File: config.mk
export PLATFORM = asap7
export DESIGN_NAME = cpu_phase_ctrl_flat
export DESIGN_NICKNAME = d
export VERILOG_FILES = /design/src/rtl/cpu_pkg.sv /design/src/rtl/cpu_phase_ctrl_if.sv /design/src/rtl/cpu_phase_decode.sv /design/src/rtl/cpu_phase_ctrl.sv /design/src/flat_wrapper.sv
export SDC_FILE = /design/constraint.sdc
export NUM_CORES = 1
export LEC_CHECK = 0
export ABC_CLOCK_PERIOD_IN_PS = 300
export BUFFER_PORTS_ARGS = -buffer_cell BUFx2_ASAP7_75t_R
export CAP_MARGIN = 15
export CELL_PAD_IN_SITES_DETAIL_PLACEMENT = 0
export CELL_PAD_IN_SITES_GLOBAL_PLACEMENT = 2
export CORE_UTILIZATION = 32
export CORNER = WC
export CTS_CLUSTER_SIZE = 12
export DETAILED_ROUTE_END_ITERATION = 8
export PLACE_DENSITY_LB_ADDON = 0.1
export SETUP_SLACK_MARGIN = 15.0
export SYNTH_ARGS = -nofsm -noshare
export SYNTH_HDL_FRONTEND = slang
export SYNTH_SLANG_ARGS = --single-unit
File: constraint.sdc
# times in ps, capacitances in fF
create_clock -name clk -period 300 [get_ports clk]
set_clock_uncertainty 10 [all_clocks]
set_input_delay 15 -clock clk [delete_from_list [all_inputs] [get_ports clk]]
set_output_delay 15 -clock clk [all_outputs]
set_load 2 [all_outputs]
File: src/rtl/cpu_pkg.sv
// Shared types for the CPU phase sequencer: opcode map, state encoding, control vector.
package cpu_pkg;

  localparam int OPC_W = 3;

  localparam logic [OPC_W-1:0] HLT = 3'd0;
  localparam logic [OPC_W-1:0] SKZ = 3'd1;
  localparam logic [OPC_W-1:0] ADD = 3'd2;
  localparam logic [OPC_W-1:0] AND = 3'd3;
  localparam logic [OPC_W-1:0] XOR = 3'd4;
  localparam logic [OPC_W-1:0] LDA = 3'd5;
  localparam logic [OPC_W-1:0] STO = 3'd6;
  localparam logic [OPC_W-1:0] JMP = 3'd7;

  // PH0..PH7 share their phase number with the low three bits of the encoding.
  typedef enum logic [3:0] {
    S_PH0  = 4'd0,
    S_PH1  = 4'd1,
    S_PH2  = 4'd2,
    S_PH3  = 4'd3,
    S_PH4  = 4'd4,
    S_PH5  = 4'd5,
    S_PH6  = 4'd6,
    S_PH7  = 4'd7,
    S_RST  = 4'd8,
    S_HALT = 4'd9
  } state_t;

  typedef struct packed {
    logic       sel;
    logic       rd;
    logic       wr;
    logic       ld_ir;
    logic       ld_ac;
    logic       inc_pc;
    logic       ld_pc;
    logic       data_e;
    logic       halt;
    logic [2:0] phase;
  } ctrl_t;

  function automatic logic is_aluop(input logic [OPC_W-1:0] op);
    return (op == ADD) || (op == AND) || (op == XOR) || (op == LDA);
  endfunction

endpackage

File: src/rtl/cpu_phase_ctrl_if.sv
// Sequencer <-> datapath bundle. Optional step input exists only with CPU_SINGLE_STEP_EN.
interface cpu_phase_ctrl_if;
  import cpu_pkg::*;

  logic [OPC_W-1:0] opcode;
  logic             zero;
`ifdef CPU_SINGLE_STEP_EN
  logic             step;
`endif
  logic             sel;
  logic             rd;
  logic             wr;
  logic             ld_ir;
  logic             ld_ac;
  logic             inc_pc;
  logic             ld_pc;
  logic             data_e;
  logic             halt;
  logic [2:0]       phase;

  modport master (
    input  opcode, zero,
`ifdef CPU_SINGLE_STEP_EN
    input  step,
`endif
    output sel, rd, wr, ld_ir, ld_ac, inc_pc, ld_pc, data_e, halt, phase
  );

  modport slave (
    output opcode, zero,
`ifdef CPU_SINGLE_STEP_EN
    output step,
`endif
    input  sel, rd, wr, ld_ir, ld_ac, inc_pc, ld_pc, data_e, halt, phase
  );

endinterface

File: src/rtl/cpu_phase_decode.sv
// Combinational decode of the state being entered into the control vector it must present.
module cpu_phase_decode
  import cpu_pkg::*;
(
  input  state_t           next_state,
  input  logic [OPC_W-1:0] opcode,
  input  logic             zero,
  output ctrl_t            ctrl
);

  logic alu;
  assign alu = is_aluop(opcode);

  always_comb begin
    ctrl = '0;
    case (next_state)
      S_PH0: ctrl.sel = 1'b1;
      S_PH1: begin
        ctrl.sel = 1'b1;
        ctrl.rd  = 1'b1;
      end
      S_PH2, S_PH3: begin
        ctrl.sel   = 1'b1;
        ctrl.rd    = 1'b1;
        ctrl.ld_ir = 1'b1;
      end
      S_PH4: begin
        ctrl.inc_pc = 1'b1;
        ctrl.halt   = (opcode == HLT);
      end
      S_PH5: ctrl.rd = alu;
      S_PH6: begin
        // zero is only looked at on the way into PH6
        ctrl.rd     = alu;
        ctrl.inc_pc = (opcode == SKZ) && zero;
        ctrl.ld_pc  = (opcode == JMP);
        ctrl.data_e = (opcode == STO);
      end
      S_PH7: begin
        ctrl.rd     = alu;
        ctrl.ld_ac  = alu;
        ctrl.inc_pc = (opcode == JMP);
        ctrl.ld_pc  = (opcode == JMP);
        ctrl.wr     = (opcode == STO);
        ctrl.data_e = (opcode == STO);
      end
      S_HALT: begin
        ctrl.halt  = 1'b1;
        ctrl.phase = 3'd4;
      end
      default: ctrl = '0;
    endcase
    if (next_state inside {S_PH0, S_PH1, S_PH2, S_PH3, S_PH4, S_PH5, S_PH6, S_PH7})
      ctrl.phase = next_state[2:0];
  end

endmodule

File: src/rtl/cpu_phase_ctrl.sv
// Eight-phase instruction sequencer; all outputs registered from the decode of the next state.
// Optional single-step hold in PH0 is enabled by defining CPU_SINGLE_STEP_EN.
module cpu_phase_ctrl
  import cpu_pkg::*;
#(
  parameter int OPC_W       = cpu_pkg::OPC_W,
  parameter int HALT_STICKY = 1
) (
  input  logic              clk,
  input  logic              rst_n,
  cpu_phase_ctrl_if.master  bus
);

  state_t           state_reg;
  state_t           state_next;
  ctrl_t            ctrl_reg;
  ctrl_t            ctrl_next;
  logic [OPC_W-1:0] opc;
  logic             advance;

  assign opc = bus.opcode;

`ifdef CPU_SINGLE_STEP_EN
  assign advance = bus.step;
`else
  assign advance = 1'b1;
`endif

  always_comb begin
    state_next = state_reg;
    case (state_reg)
      S_RST:  state_next = S_PH0;
      S_PH0:  state_next = advance ? S_PH1 : S_PH0;
      S_PH1:  state_next = S_PH2;
      S_PH2:  state_next = S_PH3;
      S_PH3:  state_next = S_PH4;
      S_PH4:  state_next = ((HALT_STICKY != 0) && (opc == HLT)) ? S_HALT : S_PH5;
      S_PH5:  state_next = S_PH6;
      S_PH6:  state_next = S_PH7;
      S_PH7:  state_next = S_PH0;
      S_HALT: state_next = S_HALT;
      default: state_next = S_RST;
    endcase
  end

  cpu_phase_decode u_decode (
    .next_state (state_next),
    .opcode     (opc),
    .zero       (bus.zero),
    .ctrl       (ctrl_next)
  );

  always_ff @(posedge clk or negedge rst_n) begin
    if (!rst_n) begin
      state_reg <= S_RST;
      ctrl_reg  <= '0;
    end else begin
      state_reg <= state_next;
      ctrl_reg  <= ctrl_next;
    end
  end

  assign bus.sel    = ctrl_reg.sel;
  assign bus.rd     = ctrl_reg.rd;
  assign bus.wr     = ctrl_reg.wr;
  assign bus.ld_ir  = ctrl_reg.ld_ir;
  assign bus.ld_ac  = ctrl_reg.ld_ac;
  assign bus.inc_pc = ctrl_reg.inc_pc;
  assign bus.ld_pc  = ctrl_reg.ld_pc;
  assign bus.data_e = ctrl_reg.data_e;
  assign bus.halt   = ctrl_reg.halt;
  assign bus.phase  = ctrl_reg.phase;

endmodule

File: src/flat_wrapper.sv
// flat-port wrapper written by rule: the top's interface ports become plain ports
module cpu_phase_ctrl_flat import cpu_pkg::*;
#(
  parameter int OPC_W       = cpu_pkg::OPC_W,
  parameter int HALT_STICKY = 1
)
  (clk, rst_n, bus_opcode, bus_zero, bus_sel, bus_rd, bus_wr, bus_ld_ir, bus_ld_ac, bus_inc_pc, bus_ld_pc, bus_data_e, bus_halt, bus_phase);
  cpu_phase_ctrl_if bus_i ();
  input  logic clk;
  input  logic rst_n;
  input wire logic [$bits(bus_i.opcode)-1:0] bus_opcode;
  input wire logic [$bits(bus_i.zero)-1:0] bus_zero;
  output wire logic [$bits(bus_i.sel)-1:0] bus_sel;
  output wire logic [$bits(bus_i.rd)-1:0] bus_rd;
  output wire logic [$bits(bus_i.wr)-1:0] bus_wr;
  output wire logic [$bits(bus_i.ld_ir)-1:0] bus_ld_ir;
  output wire logic [$bits(bus_i.ld_ac)-1:0] bus_ld_ac;
  output wire logic [$bits(bus_i.inc_pc)-1:0] bus_inc_pc;
  output wire logic [$bits(bus_i.ld_pc)-1:0] bus_ld_pc;
  output wire logic [$bits(bus_i.data_e)-1:0] bus_data_e;
  output wire logic [$bits(bus_i.halt)-1:0] bus_halt;
  output wire logic [$bits(bus_i.phase)-1:0] bus_phase;
  assign bus_i.opcode = bus_opcode;
  assign bus_i.zero = bus_zero;
  assign bus_sel = bus_i.sel;
  assign bus_rd = bus_i.rd;
  assign bus_wr = bus_i.wr;
  assign bus_ld_ir = bus_i.ld_ir;
  assign bus_ld_ac = bus_i.ld_ac;
  assign bus_inc_pc = bus_i.inc_pc;
  assign bus_ld_pc = bus_i.ld_pc;
  assign bus_data_e = bus_i.data_e;
  assign bus_halt = bus_i.halt;
  assign bus_phase = bus_i.phase;
  cpu_phase_ctrl #(.OPC_W(OPC_W), .HALT_STICKY(HALT_STICKY)) u_core (.clk(clk), .rst_n(rst_n), .bus(bus_i));
endmodule
==> flow_summary.json, run 1 <==
{
  "status": "complete, but fails checks",
  "failed_checks": "negative setup slack",
  "use_m3_pct": 8.19,
  "timing.rr.end": "u_core.state_reg[3]$_DFF_PN1_",
  "finalSetupViolations": 7,
  "arrival_ps": 358,
  "numCtsBuffers": 3,
  "yosysSeqAreaShare_pct": 49.6,
  "wl_um": 199,
  "fin_worst_hold_slack_ps": 8.89,
  "grt_pass1_wl_um": 340,
  "tns_ps": -133,
  "p_sw_share_pct": 33.7,
  "cp_max_fo": 4,
  "grtUsageTotal_pct": 4.16,
  "p_leak_nw": 170,
  "insertion_delay_ps": 64,
  "drive_gt1_share_pct": 53.1,
  "layout_setup_ws_ps": -25.1,
  "synth_compound_area_share_pct": 5.97,
  "startpoint": "u_core.bus.phase[1]$_DFF_PN0_",
  "vias_per_cell": 4.63,
  "synth_top_cell_by_area": "DFFASRHQNx1",
  "crit-reg2reg-launch": "u_core.bus.phase[1]$_DFF_PN0_",
  "busiest_layer": "M2",
  "gr-usage-m4_pct": 1.33,
  "die_height_um": 7.99,
  "regToRegSetupSlack_ps": -25,
  "synth.top_cell.area_share_pct": 49.6,
  "io_pins": 18,
  "drc": 0,
  "vdd_drop_max_mv": 3.12,
  "grtUsagem2_pct": 8.50,
  "postRouteAntennaNets": 0,
  "place_area_sq_um": 14.8,
  "cp.required_ps": 333,
  "hold_path_class": "in2async",
  "first_iter_violations": 33,
  "power_per_cell_area_mw_per_mm2": 15800,
  "place_ws_ps": -21.7,
  "core-area_sq_um": 33.7,
  "clk_pin_slew_worst_paths_ps": 44,
  "port_buffers": 17,
  "async_reset_ff_share_pct": 100,
  "stdcell_count": 172,
  "slew_violations": 0,
  "area_growth_syn_to_layout_pct": 43.2,
  "switchingPower_uw": 87.5,
  "fin_util_pct": 48.8,
  "grt_pass1_vias": 779,
  "fin_crit_sh_pct": 108,
  "tritoncts": "built",
  "antennaDiodeCount": 0,
  "start_kind": "flip-flop",
  "timing.fmax_mhz": 3080,
  "place_hpwl_um": 147,
  "maxCapViolations": 0,
  "ys_seq_elements": 15,
  "fin_area_sq_um": 16.4,
  "worstMarginPinSlew_ps": 98.9,
  "start_util_pct": 34.1,
  "synth_cell_types": 25,
  "core.rowCount": 21,
  "endpoint": "u_core.state_reg[3]$_DFF_PN1_",
  "synth_xor_area_share_pct": 5.59,
  "wire_per_inst_um": 1.16,
  "grt.overflow.total": 0,
  "synth-simple-area-share_pct": 22.9,
  "yosys-top-cells-area": "DFFASRHQNx1 50%, AND4x2 6.1%, AND3x1 5.3%, INVx1 5.0%, XOR2x2 4.2%",
  "vias": 797,
  "hold_viol": 0,
  "synth_fa_ha_area_share_pct": 0,
  "endpoint_kind": "flip-flop",
  "clockBufferDepth": 2,
  "ys.flop_type": "DFFASRHQNx1",
  "comb_power_share_pct": 59.3,
  "fin_crit_ps": 325,
  "p_total_uw": 259,
  "avgSynthCellArea_sq_um": 0.147,
  "cts_sinks": 15,
  "rr_worst_depth": 5,
  "internal_power_uw": 172,
  "maxSlewHeadroom_pct": 69.1,
  "ctsRootBufferMaster": "BUFx2",
  "synth_warnings": 1,
  "dp.cells": 155,
  "worstSetupPathType": "reg2reg",
  "gp_congestion": 0.458,
  "dieArea_sq_um": 63.8,
  "first_pass_iters": 2,
  "pwr-share-seq_pct": 27.5,
  "nNetsFinal": 137,
  "clkPwrFrac_pct": 13.1,
  "cts_max_level": 1,
  "syn-cell-area_sq_um": 11.5,
  "grt_start_max_net_pins": 16,
  "synth_comb_area_leader": "simple AND/OR/NAND/NOR gates",
  "rsz0062_at_grt": "yes",
  "synthCells": 78,
  "die_w_um": 7.99
}
-- repair_timing --
item                                   in CTS  in global routing
pin swaps                                   1                  4
resized for setup                           6                  3
hold buffers                                9                  1
setup buffers                               3                  1
endpoints found under the hold margin      18                  2
setup endpoints to repair                  14                 15
-- cell usage in the layout (no fill, tap or decap), types with 4 or more instances in the layout --
| cell type | Yosys | final |
|---|---|---|
| BUFx2 | 4 | 34 |
| AO21x1 | 4 | 4 |
| TIEHIx1 | 1 | 15 |
| AND4x2 | 6 | 6 |
| DFFASRHQNx1 | 15 | 15 |
| AND3x1 | 7 | 7 |
| BUFx6f | 1 | 6 |
| AND2x2 | 4 | 4 |
| INVx1 | 13 | 13 |
| BUFx3 | 1 | 4 |
-- power groups by stage --
stage | logic, mW | registers [mW] | clock network (mW)
global route | 0.162 | 0.0721 | 0.0369
finish | 0.154 | 0.0715 | 0.0340
CTS | 0.155 | 0.0715 | 0.0349
floorplan | 0.108 | 0.0708 | 0
global placement | 0.139 | 0.0728 | 0
detailed placement | 0.139 | 0.0728 | 0
-- synth_stat cells, types with 2 or more instances --
master,instances
AND4x2,6
AO32x1,2
AND4x1,2
INVx1,13
AND3x1,7
DFFASRHQNx1,15
AO21x1,4
BUFx2,4
INVx2,3
AND2x2,4
NOR2x1,2
XOR2x2,3
-- logic make-up after synthesis --
group                  Yosys count
other                            1
buffers and inverters           25
flip-flops                      15
AND/OR/NAND/NOR                 26
AO/OA/AOI/OAI                    7
XOR/XNOR                         4
-- critical path: stages, from the launching register on --
cell	delay, ps
DFFASRHQNx1	101
BUFx6f	37
INVx8	11
OR5x1	77
AO32x1	53
INVx2	12
-- metal layers --
layer  wire, um  up-vias
M1            -      337
M2           80      423
M3          100       24
M4            7       13
M5           10        0
M6            0        0
M7            0        -
-- worst min-delay path by stage --
stage	slack [ps]	cells after the start	end	from
6_report	9	4	u_core.bus.phase[1]$_DFF_PN0_	rst_n
4_1_cts	0.2	3	u_core.bus.ld_pc$_DFF_PN0_	bus_opcode[2]
5_1_grt	5	4	u_core.bus.wr$_DFF_PN0_	bus_opcode[0]
3_5_place_dp	25	1	u_core.state_reg[2]$_DFF_PN0_	rst_n
3_3_place_gp	24	1	u_core.state_reg[2]$_DFF_PN0_	rst_n
2_1_floorplan	-38	0	u_core.state_reg[3]$_DFF_PN1_	rst_n
-- layout make-up --
class                   instances  area (sq um)
repair buffers                 42          3.60
tie cells                      15         0.656
clock buffers                   4         0.423
multi-input cells              37          3.95
flip-flops and latches         15          5.69
inverters                      17         0.889
fillers                       175          17.2
well taps                      42          1.22
Note: power is estimated with default switching activity, not from simulation.
==> run 2, diff against run 1 <==
BUFFER_PORTS_ARGS = -buffer_cell BUFx3_ASAP7_75t_R   (was -buffer_cell BUFx2_ASAP7_75t_R)
GPL_TIMING_DRIVEN = 1   (was unset)
==> flow_summary.json, run 2 (synthesized netlist as in run 1, its figures left out) <==
{
  "grt_pass1_vias": 847,
  "dieArea_sq_um": 63.8,
  "insertion_delay_ps": 63,
  "vdd_drop_max_mv": 3.77,
  "die_height_um": 7.99,
  "first_iter_violations": 47,
  "cpLargestDelayFamily": "flip-flops",
  "wire_per_inst_um": 1.20,
  "drive_gt1_share_pct": 54.5,
  "cp_max_fo": 3,
  "start_util_pct": 34.1,
  "stdcell_count": 176,
  "cts_max_level": 1,
  "cpPeakStageDelay_ps": 99,
  "endpoint_kind": "flip-flop",
  "ctsRootBufferMaster": "BUFx2",
  "vias_per_cell": 4.76,
  "grt_start_max_net_pins": 16,
  "p_total_uw": 265,
  "numCtsBuffers": 3,
  "clockBufferDepth": 2,
  "rr_worst_depth": 5,
  "cp.depth": 5,
  "final_cell_mix": "24 x BUFx2, 19 x BUFx3, 15 x DFFASRHQNx1, 15 x TIEHIx1, 13 x INVx1",
  "dp.cells": 157,
  "nNetsFinal": 141,
  "wl_um": 212,
  "start_kind": "flip-flop",
  "die_w_um": 7.99,
  "p_leak_nw": 184,
  "worstMarginPinSlew_ps": 99.6,
  "timing.fmax_mhz": 3040,
  "maxSlewHeadroom_pct": 68.9,
  "finalSetupViolations": 12,
  "clk_pin_slew_worst_paths_ps": 42,
  "io_pins": 18,
  "gp_congestion": 0.458,
  "slew_violations": 0,
  "tritoncts": "built",
  "core.rowCount": 21,
  "grtUsageTotal_pct": 4.41,
  "grt_pass1_wl_um": 364,
  "drc": 0,
  "layout_setup_ws_ps": -29.4,
  "cts_sinks": 15,
  "area_growth_syn_to_layout_pct": 47.3,
  "port_buffers": 17,
  "status": "complete, but fails checks",
  "power_per_cell_area_mw_per_mm2": 15700,
  "hold_viol": 0,
  "fin_crit_sh_pct": 110,
  "antennaDiodeCount": 0,
  "arrival_ps": 356,
  "cp.buffers_inverters": 3,
  "crit_slowest_cell": "DFFASRHQNx1",
  "final_common_cell": "BUFx2",
  "cp.required_ps": 326,
  "hold_path_class": "in2reg",
  "worstSetupPathType": "reg2reg",
  "grt.overflow.total": 0,
  "vias": 838,
  "fin_crit_ps": 329,
  "first_pass_iters": 2,
  "postRouteAntennaNets": 0,
  "core-area_sq_um": 33.7,
  "place_hpwl_um": 157,
  "maxCapViolations": 0,
  "rsz0062_at_grt": "yes",
  "failed_checks": "negative setup slack",
  "hold_depth": 4,
  "crit_chain": "BUFx6f -> INVx8 -> OR5x1 -> AO32x1 -> INVx2"
}
run 2: stage by stage:
stage	worst slack (ps)	setup TNS, ps	util, %	hold WS, ps	instance area, sq um
floorplan	-25.3	-79.8	-	-37.8	12.1
global placement	-22.2	-101	45.0	12.2	15.1
detailed placement	-24.4	-106	45.0	12.9	15.1
CTS	-28.3	-161	49.6	4.22	16.7
global route	-32.1	-248	50.2	5.77	16.9
finish	-29.4	-167	50.2	5.81	16.9
run 2: area by class of cell:
| type | instances | area [sq um] |
|---|---|---|
| tie | 15 | 0.656 |
| inverter | 17 | 0.919 |
| multi-input combinational | 37 | 4.01 |
| fill | 194 | 16.8 |
| clock buffer | 4 | 0.292 |
| sequential | 15 | 5.69 |
| timing repair buffer | 46 | 4.11 |
| tap | 42 | 1.22 |
run 2: what timing repair did:
| action | CTS | global route |
|---|---|---|
| hold buffers | 9 | 0 |
| resized for setup | 9 | 4 |
| setup endpoints to repair | 14 | 15 |
| endpoints found under the hold margin | 18 | 0 |
| setup buffers | 5 | 2 |
| pin swaps | 7 | 4 |
run 2: power breakdown:
part	leakage, nW	internal [mW]	switching (mW)
Clock	3.77	0.0105	0.0146
Combinational	148	0.0987	0.0697
Sequential	32.4	0.0644	0.00694
run 2: worst reg2reg max path, stage by stage (launching register included):
cell,delay (ps)
DFFASRHQNx1,99
BUFx6f,37
INVx8,11
OR5x1,77
AO32x1,56
INVx2,12
run 2: path summary, 6_finish.rpt:
check                                                     end                          start  slack (ps)
worst min register to register  u_core.bus.phase[2]$_DFF_PN0_  u_core.state_reg[2]$_DFF_PN0_         105
worst max register to register  u_core.state_reg[3]$_DFF_PN1_  u_core.bus.phase[1]$_DFF_PN0_         -29
min in group asynchronous       u_core.bus.phase[1]$_DFF_PN0_                          rst_n           8
worst max-delay path            u_core.state_reg[3]$_DFF_PN1_  u_core.bus.phase[1]$_DFF_PN0_         -29
worst min-delay path                  u_core.bus.wr$_DFF_PN0_                  bus_opcode[0]           6
max in group asynchronous       u_core.state_reg[3]$_DFF_PN1_                          rst_n         210
run 2: metal layers:
layer / routed length, um / track usage (%) / part of all wire (%) / vias up
M4: 8 / 1.33 / 3.8 / 13
M7: 0 / 0 / 0 / -
M3: 112 / 9.55 / 53 / 26
M1: - / - / - / 345
M2: 80 / 8.50 / 38 / 454
M5: 10 / 2.12 / 4.7 / 0
M6: 0 / 0 / 0 / 0
